===== src/rtl/slot_sensor_scanner_pkg.sv =====
// Shared definitions for the slot sensor scanner: scan FSM encoding,
// matrix geometry and the column strobe pattern driven in each state.
package slot_sensor_scanner_pkg;

  typedef enum logic [1:0] {
    ST_IDLE = 2'd0,
    ST_COL0 = 2'd1,
    ST_COL1 = 2'd2
  } scan_state_t;

  localparam int NUM_COLS  = 2;
  localparam int NUM_ROWS  = 4;
  localparam int NUM_SLOTS = NUM_COLS * NUM_ROWS;

  // Column strobes are active-low; idle drives no column.
  localparam logic [1:0] COL_DRV_IDLE = 2'b11;
  localparam logic [1:0] COL_DRV_0    = 2'b10;
  localparam logic [1:0] COL_DRV_1    = 2'b01;

  function automatic logic [1:0] col_drive_for(input scan_state_t s);
    case (s)
      ST_COL0: col_drive_for = COL_DRV_0;
      ST_COL1: col_drive_for = COL_DRV_1;
      default: col_drive_for = COL_DRV_IDLE;
    endcase
  endfunction

  function automatic logic [3:0] slot_popcount(input logic [NUM_SLOTS-1:0] v);
    logic [3:0] n;
    n = 4'd0;
    for (int i = 0; i < NUM_SLOTS; i++) begin
      n = n + 4'(v[i]);
    end
    return n;
  endfunction

endpackage


===== src/rtl/slot_sensor_scanner_slot_debounce.sv =====
// Single-slot debouncer: a stable occupancy bit that flips only after
// DEBOUNCE_SAMPLES consecutive samples disagree with it.
module slot_debounce
  import slot_sensor_scanner_pkg::*;
#(
  parameter int DEBOUNCE_SAMPLES = 3
) (
  input  logic clk,
  input  logic rst_n,
  input  logic sample_en,
  input  logic sample,
  output logic stable,
  output logic toggle
);

  localparam int CW = $clog2(DEBOUNCE_SAMPLES + 1);
  localparam logic [CW-1:0] LAST_DISAGREE = CW'(DEBOUNCE_SAMPLES - 1);

  logic [CW-1:0] agree_cnt;
  logic [CW-1:0] agree_cnt_nxt;

  // Count consecutive disagreeing samples; an agreeing sample restarts the run.
  always_comb begin
    agree_cnt_nxt = agree_cnt;
    toggle        = 1'b0;
    if (sample_en) begin
      if (sample == stable) begin
        agree_cnt_nxt = '0;
      end else if (agree_cnt == LAST_DISAGREE) begin
        agree_cnt_nxt = '0;
        toggle        = 1'b1;
      end else begin
        agree_cnt_nxt = agree_cnt + 1'b1;
      end
    end
  end

  // Hold the run length and the debounced bit.
  always_ff @(posedge clk or negedge rst_n) begin
    if (!rst_n) begin
      agree_cnt <= '0;
      stable    <= 1'b0;
    end else begin
      agree_cnt <= agree_cnt_nxt;
      stable    <= stable ^ toggle;
    end
  end

endmodule


===== src/rtl/slot_sensor_scanner.sv =====
// Slot sensor scanner: strobes a 2x4 active-low sensor matrix one column at
// a time, synchronises the row lines, debounces every slot and publishes a
// clean occupancy vector with valid/changed qualifiers.
// Optional feature: define SLOT_COUNT_EN to add registered num_on/num_off
// occupancy counts alongside ch.
module slot_sensor_scanner
  import slot_sensor_scanner_pkg::*;
#(
  parameter int SCAN_DIV         = 8,
  parameter int DEBOUNCE_SAMPLES = 3
) (
  input  logic       clk_internal,
  input  logic       rst_n,
  input  logic [3:0] row_sense,
  output logic [1:0] col_drive,
  output logic [7:0] ch,
  output logic       ch_valid,
  output logic       ch_changed
`ifdef SLOT_COUNT_EN
  ,
  output logic [3:0] num_on,
  output logic [3:0] num_off
`endif
);

  localparam int CNT_W = $clog2(SCAN_DIV);
  localparam int FRM_W = $clog2(DEBOUNCE_SAMPLES + 1);
  localparam logic [CNT_W-1:0] LAST_DWELL = CNT_W'(SCAN_DIV - 1);
  localparam logic [FRM_W-1:0] FRM_FULL   = FRM_W'(DEBOUNCE_SAMPLES);

  logic [NUM_ROWS-1:0]  row_s1;
  logic [NUM_ROWS-1:0]  row_s2;
  scan_state_t          state;
  scan_state_t          state_nxt;
  logic [CNT_W-1:0]     dwell;
  logic [CNT_W-1:0]     dwell_nxt;
  logic                 last_dwell;
  logic                 col1_done;
  logic [NUM_SLOTS-1:0] slot_en;
  logic [NUM_SLOTS-1:0] slot_tgl;
  logic [FRM_W-1:0]     frame_cnt;

  // Two-flop synchroniser for the asynchronous row lines; idle rows read high.
  always_ff @(posedge clk_internal or negedge rst_n) begin
    if (!rst_n) begin
      row_s1 <= '1;
      row_s2 <= '1;
    end else begin
      row_s1 <= row_sense;
      row_s2 <= row_s1;
    end
  end

  // Scan state, dwell counter and the registered column strobes.
  always_ff @(posedge clk_internal or negedge rst_n) begin
    if (!rst_n) begin
      state     <= ST_IDLE;
      dwell     <= '0;
      col_drive <= COL_DRV_IDLE;
    end else begin
      state     <= state_nxt;
      dwell     <= dwell_nxt;
      col_drive <= col_drive_for(state_nxt);
    end
  end

  // Next-state: leave idle at once, then alternate columns after each full dwell.
  always_comb begin
    state_nxt  = state;
    dwell_nxt  = dwell;
    last_dwell = 1'b0;
    case (state)
      ST_IDLE: begin
        state_nxt = ST_COL0;
        dwell_nxt = '0;
      end
      ST_COL0: begin
        if (dwell == LAST_DWELL) begin
          last_dwell = 1'b1;
          state_nxt  = ST_COL1;
          dwell_nxt  = '0;
        end else begin
          dwell_nxt = dwell + 1'b1;
        end
      end
      ST_COL1: begin
        if (dwell == LAST_DWELL) begin
          last_dwell = 1'b1;
          state_nxt  = ST_COL0;
          dwell_nxt  = '0;
        end else begin
          dwell_nxt = dwell + 1'b1;
        end
      end
      default: begin
        state_nxt = ST_IDLE;
        dwell_nxt = '0;
      end
    endcase
  end

  assign col1_done = last_dwell && (state == ST_COL1);

  // Slot i sits at column i/NUM_ROWS, row i%NUM_ROWS; it samples on the
  // last dwell cycle of its own column, by which time the rows have settled.
  for (genvar i = 0; i < NUM_SLOTS; i++) begin : g_slot
    localparam int COL = i / NUM_ROWS;
    localparam int ROW = i % NUM_ROWS;

    assign slot_en[i] = last_dwell && ((state == ST_COL1) == (COL == NUM_COLS - 1));

    slot_debounce #(
      .DEBOUNCE_SAMPLES(DEBOUNCE_SAMPLES)
    ) u_slot (
      .clk      (clk_internal),
      .rst_n    (rst_n),
      .sample_en(slot_en[i]),
      .sample   (~row_s2[ROW]),
      .stable   (ch[i]),
      .toggle   (slot_tgl[i])
    );
  end

  // One change pulse per update cycle, coincident with the new ch value.
  always_ff @(posedge clk_internal or negedge rst_n) begin
    if (!rst_n) begin
      ch_changed <= 1'b0;
    end else begin
      ch_changed <= |slot_tgl;
    end
  end

  // Count completed COL1 samples until every slot has its full sample history.
  always_ff @(posedge clk_internal or negedge rst_n) begin
    if (!rst_n) begin
      frame_cnt <= '0;
      ch_valid  <= 1'b0;
    end else begin
      if (col1_done && (frame_cnt != FRM_FULL)) begin
        frame_cnt <= frame_cnt + 1'b1;
      end
      if (col1_done && (frame_cnt == FRM_FULL - 1'b1)) begin
        ch_valid <= 1'b1;
      end
    end
  end

`ifdef SLOT_COUNT_EN
  logic [NUM_SLOTS-1:0] ch_nxt;
  logic [3:0]           on_nxt;

  assign ch_nxt = ch ^ slot_tgl;
  assign on_nxt = slot_popcount(ch_nxt);

  // Occupancy counts track the value ch is about to take, so both move together.
  always_ff @(posedge clk_internal or negedge rst_n) begin
    if (!rst_n) begin
      num_on  <= 4'd0;
      num_off <= 4'd8;
    end else begin
      num_on  <= on_nxt;
      num_off <= 4'(NUM_SLOTS) - on_nxt;
    end
  end
`endif

endmodule


===== config.mk =====
export PLATFORM = ihp-sg13g2
export DESIGN_NAME = slot_sensor_scanner
export DESIGN_NICKNAME = d
export VERILOG_FILES = /design/src/rtl/slot_sensor_scanner_pkg.sv /design/src/rtl/slot_sensor_scanner_slot_debounce.sv /design/src/rtl/slot_sensor_scanner.sv
export SDC_FILE = /design/constraint.sdc
export NUM_CORES = 1
export LEC_CHECK = 0
export BUFFER_PORTS_ARGS = -buffer_cell sg13g2_buf_2
export CORE_MARGIN = 24
export CORE_UTILIZATION = 40
export CTS_CLUSTER_DIAMETER = 60
export CTS_CLUSTER_SIZE = 6
export DETAILED_ROUTE_END_ITERATION = 7
export HOLD_SLACK_MARGIN = 0.02
export PLACE_DENSITY_LB_ADDON = 0.12
export SETUP_SLACK_MARGIN = 0.2
export SLEW_MARGIN = 0
export SYNTH_ARGS = -nofsm -noshare
export SYNTH_HDL_FRONTEND = slang
export SYNTH_SLANG_ARGS = --single-unit

===== constraint.sdc =====
create_clock -name clk_internal -period 0.95 [get_ports clk_internal]
set_input_delay 0 -clock clk_internal [delete_from_list [all_inputs] [get_ports clk_internal]]
set_output_delay 0 -clock clk_internal [all_outputs]
set_load 0.005 [all_outputs]

==> Word-level counts from Yosys, hierarchy flattened <==
Cells that the tools add are included.
{ "op_classes": {"muxes": 48, "n_addsub": 10, "reduce_logical": 7, "n_eq_ne": 23, "bitwise_logic": 13} }
{ "op_table": {"columns": ["operator", "count"], "rows": [
  ["$mux W2", 18],
  ["$mux W1", 26],
  ["$eq A2 B2 Y1 const B", 11],
  ["$add A2 B1 Y2 const B", 9],
  ["$eq A1 B1 Y1", 8],
  ["$reduce_or A8 Y1", 1],
  ["$xor A1 B1 Y1", 8],
  ["$mux W3", 2],
  ["$pmux W2 S3", 1],
  ["$not A1 Y1", 5],
  ["$eq A2 B1 Y1 const B", 2],
  ["$logic_and A1 B1 Y1", 4],
  ["$pmux W2 S2", 1],
  ["$add A3 B1 Y3 const B", 1],
  ["$eq A3 B3 Y1 const B", 1],
  ["$logic_not A2 Y1", 1],
  ["$ne A2 B2 Y1 const B", 1],
  ["$reduce_or A2 Y1", 1]
]} }
{ "totals": {"in_bits": 6, "elab_cells": 125, "reg_bits": 43, "out_inout_bits": 12} }

==> Longest topological paths before layout <==
Gate-level depths: netlist of the first run.
{ "depth": {"word_depth": 6, "mapped_depth": 7, "mapped_depth_nobuf": 4} }

==> Cells and area by module <==
From an unflattened synthesis of the first run, not the netlist that was laid out.
{ "unflattened": {"cells_unflattened": 153, "hier_area_um2": 3356.6} }
{ "modules_own_cells": {"columns": ["mod", "seq_area_each_um2", "area_per_inst_um2", "cells_per_inst", "instances"], "rows": [
  ["slot_debounce", 147.0, 268.5, 13, 8],
  ["slot_sensor_scanner", 930.8, 1208.4, 49, 1]
]} }

==> Worst setup path before layout of the first run <==
OpenSTA, ideal clock, no wires.
{ "synth_path": {"path_kind": "register -> register", "start": "reg dwell[0]", "end": "reg frame_cnt[0]", "path_slack_ns": 0.024, "t_required_ns": 0.828, "synth_period_minus_slack_ns": 0.926, "t_arrival_ns": 0.804, "path_buffers": 3, "setup_time_ns": 0.122, "path_stages_with_launch": 8, "cell_sequence": "dfrbpq_1 > nand3_1 > buf_2 > or2_1 > buf_1 > buf_4 > nor3_1 > a21oi_1"} }
{ "synth_via": {"elab_chain_cells": 5} }
{ "synth_rtl": {"columns": ["element", "line", "text"], "rows": [
  ["start: declaration", "slot_sensor_scanner.sv:35", "logic [CNT_W-1:0] dwell;"],
  ["start signal: assignment", "slot_sensor_scanner.sv:62", "dwell <= dwell_nxt;"],
  ["$eq A3 B3 Y1", "slot_sensor_scanner.sv:78, slot_sensor_scanner.sv:87", null],
  ["$mux W1", "slot_sensor_scanner.sv:78, slot_sensor_scanner.sv:87", null],
  ["$mux W1", null, null],
  ["$logic_and A1 B1 Y1", "slot_sensor_scanner.sv:102", "assign col1_done = last_dwell && (state == ST_COL1);"],
  ["$logic_and A1 B1 Y1", "slot_sensor_scanner.sv:139", "if (col1_done && (frame_cnt != FRM_FULL)) begin"],
  ["end signal: assignment", "slot_sensor_scanner.sv:140", "frame_cnt <= frame_cnt + 1'b1;"],
  ["end: declaration", "slot_sensor_scanner.sv:41", "logic [FRM_W-1:0] frame_cnt;"]
]} }
No other way between the ends.
A chain may end at the register's enable or synchronous reset.

==> Worst setup path after layout of the first run <==
{ "layout_path": {"start": "reg dwell[2]", "end": "reg g_slot[1].u_slot.agree_cnt[0]"} }
{ "layout_via": {"elab_chain_cells": 4} }
{ "layout_rtl": {"columns": ["element", "line", "text"], "rows": [
  ["$eq A3 B3 Y1", "slot_sensor_scanner.sv:78, slot_sensor_scanner.sv:87", null],
  ["$mux W1", "slot_sensor_scanner.sv:78, slot_sensor_scanner.sv:87", null],
  ["$mux W1", null, null],
  ["$logic_and A1 B1 Y1", "slot_sensor_scanner.sv:110", "assign slot_en[i] = last_dwell && ((state == ST_COL1) == (COL == NUM_COLS - 1));"],
  ["end signal: assignment", "slot_sensor_scanner_slot_debounce.sv:44", "agree_cnt <= agree_cnt_nxt;"],
  ["end: declaration", "slot_sensor_scanner_slot_debounce.sv:19", "logic [CW-1:0] agree_cnt;"]
]} }
No other way between the ends.

==> results.toml, run 1 <==
[logic_synthesis]
synth_top_area_share = 0.633
synthTopCellsByCount = "dfrbpq_1, inv_1, xnor2_1, xor2_1"
synth-seq-cells = 43
netlist_area_um2 = 3330
synth_cell_type_count = 25
synth_most_common_cell = "dfrbpq_1"
synthMuxAreaShare = 0.0273
synth_fp_nets = 170
synth_compound_area_frac = 0.0599
syn_area_per_cell_um2 = 20.3
netlist_top_cells_area = "dfrbpq_1, xnor2_1, xor2_1"
ys_seq_area_frac = 0.633
synth_flop_cell = "dfrbpq_1"
synth_cells = 164
synth_top_area_cell = "dfrbpq_1"
synthSimpleGateAreaFrac = 0.137
synth_comb_area_leader = "simple AND/OR/NAND/NOR gates"
ys_warn_count = 1
synthXorXnorAreaFrac = 0.0872

[layout]
design_area_um2 = 4060
num_antenna_cells = 0
fin_cells = 227
multi_input_area_um2 = 1140
area_growth_pct = 22.1
final_core_util = 0.512
fill_cells = 446
regArea_um2 = 2120
fin_nets = 228
drive_above_1_share = 0.247

[clock_network]
cts_max_level = 3
clock-sinks = 43
cts_tree = "done"
cts_buffers = 9
cts-root-buf = "buf_4"
clk_pin_slew_ns = 0.04
clockBufferDepth = 2
insertion_delay_ns = 0.22

[worst_setup_path]
path_cells = "nand4_1 > buf_2 > nor2_2 > nand3b_1 > o21ai_1"
critPathBufInv = 1
end_kind = "flip-flop"
cp-start-kind = "flip-flop"
cp.required_ns = 1.03
worstPathMaxFanout = 8
critPathMaxStageDelay_ns = 0.19
crit_arrival_ns = 1.06
crit_family = "simple AND/OR/NAND/NOR gates"
crit_type = "flip-flop to flip-flop"
slowest_stage = "dfrbpq_2"

[timing]
final_min_period_over_clock_period = 1.03
relSlewSlack = 0.911
finalCriticalPeriod_ns = 0.978
worstMarginPinSlew_ns = 0.222
finalWorstSetupSlack_ns = -0.0284
clock.fmax_mhz = 1020
skew_ns = 0.00518
whs_ns = 0.197
slew_violations = 0
hold_viol_final = 0
rsz0062_at_grt = "true"
setup_viol = 7
drv_fanout = 0

[floorplan]
nWellTaps = 0
die_h_um = 139
std_cell_rows = 23
start_util = 0.420
dieWidth_um = 139
ios = 18
core_um2 = 7930
dieArea_um2 = 19400

[run]
drv_cap = 0

[global_routing]
antenna_found_initial = 0
grt_overflow_total = 0
grt_pass1_vias = 1387
grt_max_degree = 9
grt_pass1_wl_um = 8420
grtUsageTotal = 0.0387

[placement]
io_buffers = 17
place_inst = 193
hpwl_um = 3750
place.gp.congestion = 0.494
placed_area_um2 = 3620

[drt]
postRouteAntennaNets = 0
routedWlPerCell_um = 22.7
dr.pass1.iters = 4
via_count = 1262
finalWirelength_um = 5160
drt_iter0_drc = 59
routed_via_density = 5.56
drc = 0

[power_and_ir_drop]
ir_drop_v = 0.0166
power.density_cell_area_nw_per_um2 = 843
total_power_mw = 3.42
p_leak_nw = 266

[run_status]
outcome = "finished with violations"
failed_checks = "negative setup slack"

[worst_hold_path]
holdCritPathClass = "flip-flop to flip-flop"
==> stage by stage <==
step	TNS, ns	worst slack (ns)
global route	-1.92	-0.139
global placement	0	0.00897
CTS	-0.0406	-0.0176
detailed placement	-0.137	-0.0355
floorplan	0	0.0576
finish	-0.128	-0.0284
==> final cells by class <==
type	instances	share of cell area
clock buffers	11	0.0357
inverters	15	0.0201
clock inverters	5	0.00670
repair buffers	59	0.137
multi-input cells	94	0.280
flip-flops and latches	43	0.521
==> worst register-to-register path, stage delays in order (launching register included) <==
cell and delay (ns):
dfrbpq_2 0.19, nand4_1 0.11, buf_2 0.11, nor2_2 0.15, nand3b_1 0.17, o21ai_1 0.12
==> cells in the final DEF (no fill, tap or decap), types with 6 or more instances in the layout <==
master,Yosys,final
a22oi_1,7,7
buf_1,9,30
buf_2,1,23
buf_4,2,10
dfrbpq_1,43,38
inv_1,15,20
nor2_2,1,6
nor2b_1,9,9
o21ai_1,6,6
xnor2_1,10,10
xor2_1,10,10
==> flip-flops by register name, summed over array words and instances, names as in the netlist <==
register,cells
g_slot.u_slot.agree_cnt,16
g_slot.u_slot.stable,8
row_s1,4
row_s2,4
dwell,3
col_drive,2
frame_cnt,2
state,2
ch_changed,1
ch_valid,1
==> timing repair <==
action / CTS / global route
setup endpoints to repair: 32 / 33
setup buffers: 8 / 5
pin swaps: 18 / 11
endpoints found under the hold margin: 6 / 0
resized for setup: 13 / 1
hold buffers: 5 / 0
==> report_power, final <==
group	internal, mW	switching [mW]
clock	0.387	0.398
combinational	0.0718	0.0605
sequential	2.47	0.0345
==> path summary, 6_finish.rpt <==
path	startpoint	to	slack (ns)	cells after the start
worst max-delay path	dwell[2]	g_slot[1].u_slot.agree_cnt[0]	-0.03	5
min in group asynchronous	rst_n	col_drive[1]	0.36	2
worst min register to register	row_s1[1]	row_s2[1]	0.20	0
max in group asynchronous	rst_n	row_s1[3]	0.26	4
worst max register to register	dwell[2]	g_slot[1].u_slot.agree_cnt[0]	-0.03	5
worst min-delay path	row_s1[1]	row_s2[1]	0.20	0
==> kinds of logic after synthesis <==
family,count (synthesis)
AND/OR/NAND/NOR,50
AO/OA/AOI/OAI,19
XOR/XNOR,20
multiplexers,5
buffers and inverters,27
flip-flops,43
==> per-layer routing <==
layer,routed length (µm),GRT usage,up-vias
Metal5,0,0,-
Metal4,86,0,0
Metal3,2300,0.0626,13
Metal2,2770,0.0962,561
Metal1,-,-,688
(Power assumes the default switching activity.)
==> run 2: changes to the inputs <==
Settings changed: BUFFER_PORTS_ARGS -buffer_cell sg13g2_buf_2 to default, DONT_BUFFER_PORTS from default to 1, HOLD_SLACK_MARGIN 0.02 to default.
==> run 2 against run 1 <==
The run ends with negative hold slack, negative setup slack unresolved; via count down 5.1%; first-iteration DRC count up 20%; count of clock-buffer cells in the layout unchanged; core utilization down 2.7 points; sequential power about the same; die area unchanged; highest routed layer unchanged.
==> results.toml, run 2 (same netlist as run 1, synthesis figures left out) <==
[drt]
drt_iter0_drc = 71
dr.pass1.iters = 4
postRouteAntennaNets = 0
wl_metal2_um = 2610
routedWlPerCell_um = 24.2
wl_metal4_um = 72
wl_metal3_um = 2240
via_count = 1198
drc = 0
finalWirelength_um = 4920
routed_via_density = 5.90

[layout]
fin_nets = 204
area_growth_pct = 15.5
drive_above_1_share = 0.187
fill_cells = 452
top_register = "g_slot.u_slot.agree_cnt"
multi_input_area_um2 = 1120
largest_reg_flops = 16
most-common-layout-cells = "dfrbpq_1, buf_1, inv_1"
num_antenna_cells = 0
regArea_um2 = 2120
top_regs = "g_slot.u_slot.agree_cnt x16, g_slot.u_slot.stable x8"
final_core_util = 0.485
design_area_um2 = 3840
layout_commonest_cell = "dfrbpq_1"

[timing]
finalCriticalPeriod_ns = 0.993
clock.fmax_mhz = 1010
slew_violations = 0
hold_viol_final = 43
whs_ns = -0.127
finalWorstSetupSlack_ns = -0.0434
relSlewSlack = 0.924
final_min_period_over_clock_period = 1.05
skew_ns = 0.00625
setup_viol = 6
worstMarginPinSlew_ns = 0.191
drv_fanout = 0
rsz0062_at_grt = "true"

[worst_setup_path]
rr_worst_depth = 7
cp-start-kind = "flip-flop"
path_cells = "nand4_1 > buf_1 > nor2_2 > buf_8 > buf_1 > nand3_1 > xnor2_1"
r2r-end = "g_slot[3].u_slot.stable"
critPathMaxStageDelay_ns = 0.19
crit_arrival_ns = 1.10
rrSetupSlack_ns = -0.04
cp.required_ns = 1.06
timing.rr.start = "dwell[2]"
crit_end = "g_slot[3].u_slot.stable"
end_kind = "flip-flop"
crit_type = "flip-flop to flip-flop"
worstPathMaxFanout = 7
crit_cells = 7
crit_top_cell = "buf_1"
crit_family = "simple AND/OR/NAND/NOR gates"
crit_start = "dwell[2]"
slowest_stage = "dfrbpq_2"
critPathBufInv = 3

[global_routing]
grt_max_degree = 44
grtUsageTotal = 0.0373
grt_pass1_wl_um = 7880
antenna_found_initial = 0
grt_overflow_total = 0
grt_pass1_vias = 1264

[placement]
placed_area_um2 = 3440
hpwl_um = 3420
place.gp.congestion = 0.501
io_buffers = 0

[clock_network]
clock-sinks = 43
cts_hold_buf = 4
cts_tree = "done"
cts-root-buf = "buf_4"
clockBufferDepth = 2
insertion_delay_ns = 0.23
cts_buffers = 9
clk_pin_slew_ns = 0.05
cts_max_level = 3

[run_status]
outcome = "finished with violations"
failed_checks = "negative hold slack, negative setup slack"

[worst_hold_path]
holdCritPathClass = "input pin to async pin"

[power_and_ir_drop]
p_leak_nw = 275
power.density_cell_area_nw_per_um2 = 882
ir_drop_v = 0.00922

[run]
drv_cap = 0

[floorplan]
core_um2 = 7930
dieArea_um2 = 19400
start_util = 0.420
dieWidth_um = 139
nWellTaps = 0
die_h_um = 139
ios = 18
std_cell_rows = 23
[run 2: what timing repair did]
item	in CTS	in global routing
pin swaps	13	3
resized for setup	15	1
endpoints found under the hold margin	47	43
gates cloned	0	0
setup buffers	4	6
setup endpoints to repair	30	32
[run 2: routing by layer]
layer,vias up,track usage,part of all wire
Metal1,641,-,-
Metal2,542,0.0921,0.53
Metal3,15,0.0606,0.46
Metal4,0,0,0.015
Metal5,-,0,0
[run 2: worst min-delay path by stage]
stage	from	endpoint	slack (ns)	cells after the start
CTS	rst_n	row_s1[1]	-0.11	0
floorplan	row_sense[0]	row_s1[0]	0.05	1
detailed placement	row_sense[0]	row_s1[0]	0.05	1
finish	rst_n	col_drive[0]	-0.13	0
global placement	row_sense[1]	row_s1[1]	0.05	1
global route	rst_n	row_s1[1]	-0.14	0
[run 2: power breakdown]
| part | switching, mW | internal [mW] |
|---|---|---|
| combinational | 0.0341 | 0.0532 |
| sequential | 0.0346 | 2.47 |
| clock | 0.409 | 0.387 |
[run 2: cell type report]
cell class	count	area share
Inverter	15	0.0212
Timing Repair Buffer	35	0.0916
Clock inverter	5	0.00708
Sequential cell	43	0.550
Multi-Input combinational cell	94	0.292
Clock buffer	11	0.0378
[run 2: through the flow]
| stage | power (mW) | setup TNS (ns) | instances | hold WS, ns | worst slack (ns) |
|---|---|---|---|---|---|
| after floorplan | 2.59 | 0 | 164 | 0.0508 | 0.0576 |
| after global placement | 2.61 | 0 | 173 | 0.0521 | 0.0341 |
| after detailed placement | 2.61 | -0.147 | 173 | 0.0521 | -0.0325 |
| after CTS | 3.41 | -0.0249 | 197 | -0.113 | -0.0173 |
| after global routing | 3.50 | -1.07 | 203 | -0.136 | -0.102 |
| final | 3.39 | -0.120 | 203 | -0.127 | -0.0434 |
==> run 3: changes to the inputs <==
Settings changed: PLACE_DENSITY_LB_ADDON 0.12 to default, REMOVE_ABC_BUFFERS from default to 1, SYNTH_HIERARCHICAL from default to 1.
==> run 3 against run 2 <==
The run still ends with negative hold slack, negative setup slack unresolved; count of clock-buffer cells in the layout down 2; total power down 0.89%; core utilization up 4.4 points; synthesized area up 0.87%; die area up 0.57%; cell count up 4.9%; sequential share of layout area down 4.6 points; flip-flop and latch count unchanged; wire length up 10%; largest power group unchanged.
==> results.toml, run 3 <==
[logic_synthesis]
synth_flop_cell = "dfrbpq_1"
syn_area_per_cell_um2 = 21.9
synth_top_area_cell = "dfrbpq_1"
synth_cell_type_count = 18
synth_cells = 153
synth_compound_area_frac = 0.0622
synth_comb_area_leader = "simple AND/OR/NAND/NOR gates"
netlist_area_um2 = 3360
ys_warn_count = 11
synth-seq-cells = 43
netlist_top_cells_area = "dfrbpq_1, nand3b_1, nor4_2"
ys_seq_area_frac = 0.628
synthXorXnorAreaFrac = 0.0476
synth_most_common_cell = "dfrbpq_1"
synthSimpleGateAreaFrac = 0.188
synthMuxAreaShare = 0.0486
synth_top_area_share = 0.628
synthTopCellsByCount = "dfrbpq_1, inv_1, nand3b_1"

[global_routing]
grt_pass1_vias = 1297
grt_max_degree = 44
grtUsageTotal = 0.0402
grt_pass1_wl_um = 8440
grt_overflow_total = 0
antenna_found_initial = 0

[layout]
fin_cells = 213
multi_input_area_um2 = 1190
drive_above_1_share = 0.239
top_register = "g_slot.u_slot/agree_cnt"
regArea_um2 = 2110
area_growth_pct = 24.9
fin_nets = 216
layout_commonest_cell = "dfrbpq_1"
top_regs = "g_slot.u_slot/agree_cnt x16, g_slot.u_slot/stable x8"
fill_cells = 430
num_antenna_cells = 0
largest_reg_flops = 16
most-common-layout-cells = "dfrbpq_1, buf_1, nand3b_1"

[drt]
drt_iter0_drc = 43
via_count = 1273
postRouteAntennaNets = 0
routedWlPerCell_um = 25.4
finalWirelength_um = 5420
drc = 0
dr.pass1.iters = 4
routed_via_density = 5.98

[run_status]
failed_checks = "negative hold slack, negative setup slack"
outcome = "finished with violations"

[worst_setup_path]
worstPathMaxFanout = 8
crit_type = "flip-flop to flip-flop"
crit_family = "simple AND/OR/NAND/NOR gates"
slowest_stage = "dfrbpq_2"
rr_worst_depth = 8
r2r-end = "ch_changed"
cp.required_ns = 1.07
path_cells = "nand4_1 > nand2b_1 > inv_2 > buf_8 > nand3b_1 > nor2_1 > nor4_2 > nand2_1"
critPathBufInv = 2
timing.rr.start = "dwell[1]"
crit_arrival_ns = 1.24
rrSetupSlack_ns = -0.18
end_kind = "flip-flop"
crit_start = "dwell[1]"
cp-start-kind = "flip-flop"
critPathMaxStageDelay_ns = 0.20

[clock_network]
cts_hold_buf = 4
clock-sinks = 43
cts_tree = "done"
cts_max_level = 3
clockBufferDepth = 2
clk_pin_slew_ns = 0.05
cts_buffers = 9
insertion_delay_ns = 0.23
cts-root-buf = "buf_4"

[timing]
skew_ns = 0.00414
setup_viol = 30
hold_viol_final = 43
clock.fmax_mhz = 888
relSlewSlack = 0.922
rsz0062_at_grt = "true"
whs_ns = -0.134
finalCriticalPeriod_ns = 1.13
slew_violations = 0
drv_fanout = 0
worstMarginPinSlew_ns = 0.197
finalWorstSetupSlack_ns = -0.176
final_min_period_over_clock_period = 1.18

[worst_hold_path]
holdCritPathClass = "input pin to async pin"

[placement]
place.gp.congestion = 0.468
hpwl_um = 3580
place_inst = 177
io_buffers = 0
detailedPlace.worstSlack_ns = -0.142

[floorplan]
start_util = 0.423
core_um2 = 7930
nWellTaps = 0
ios = 18
dieWidth_um = 140
std_cell_rows = 23
die_h_um = 140
dieArea_um2 = 19500

[power_and_ir_drop]
ir_drop_v = 0.00474
power.density_cell_area_nw_per_um2 = 802
p_leak_nw = 262
total_power_mw = 3.36

[run]
drv_cap = 0
run 3: changes by cell type in the layout (fill, tap and decap cells not counted), sizes merged, moves of 6 or more:
cell    change
xor2        -9
nand3b     +14
nor2b       -8
buf         +9
a22oi       -7
a21o        +6
run 3: layer usage:
layer	up-vias	track usage	wire, µm
Metal3	22	0.0564	1930
Metal1	677	-	-
Metal5	-	0	7
Metal4	3	0.00355	94
Metal2	571	0.107	3380
run 3: through the flow:
step | hold slack (ns) | setup TNS [ns] | utilization | cell area (µm²)
CTS | -0.122 | -1.32 | 0.493 | 3910
global route | -0.150 | -5.63 | 0.529 | 4190
global placement | 0.0518 | -0.717 | 0.447 | 3540
finish | -0.134 | -3.08 | 0.529 | 4190
floorplan | 0.0508 | -1.33 | - | 3360
detailed placement | 0.0536 | -1.57 | 0.447 | 3540
run 3: layout make-up:
| type | instances | area share |
|---|---|---|
| clock buffers | 9 | 0.0312 |
| clock inverters | 5 | 0.00649 |
| inverters | 16 | 0.0359 |
| multi-input cells | 94 | 0.284 |
| flip-flops and latches | 43 | 0.504 |
| repair buffers | 46 | 0.138 |
run 3: logic make-up (layout without fill, tap and decap cells):
kind of cell | Yosys count | count (layout)
buf+inv | 16 | 76
simple gates | 55 | 55
compound gates | 19 | 19
flops | 43 | 43
xor+xnor | 11 | 11
mux | 9 | 9
run 3: how the worst max path moves through the flow:
stage          slack [ns]                            end  depth (start not counted)
2_1_floorplan       -0.10  g_slot[4].u_slot/agree_cnt[0]                          5
3_3_place_gp         -0.1                     ch_changed                          8
3_5_place_dp        -0.14                     ch_changed                          8
4_1_cts             -0.11                   col_drive[0]                         11
5_1_grt             -0.28                     ch_changed                          8
6_report            -0.18                     ch_changed                          8
run 3: repair_timing:
| action | in CTS | in global routing |
|---|---|---|
| setup endpoints to repair | 28 | 32 |
| pin swaps | 5 | 6 |
| resized for setup | 19 | 30 |
| setup buffers | 11 | 7 |
| hold endpoints to repair | 47 | 43 |
run 3: power breakdown:
group	internal (mW)	switching [mW]
combinational	0.0454	0.0279
clock	0.364	0.410
sequential	2.47	0.0415
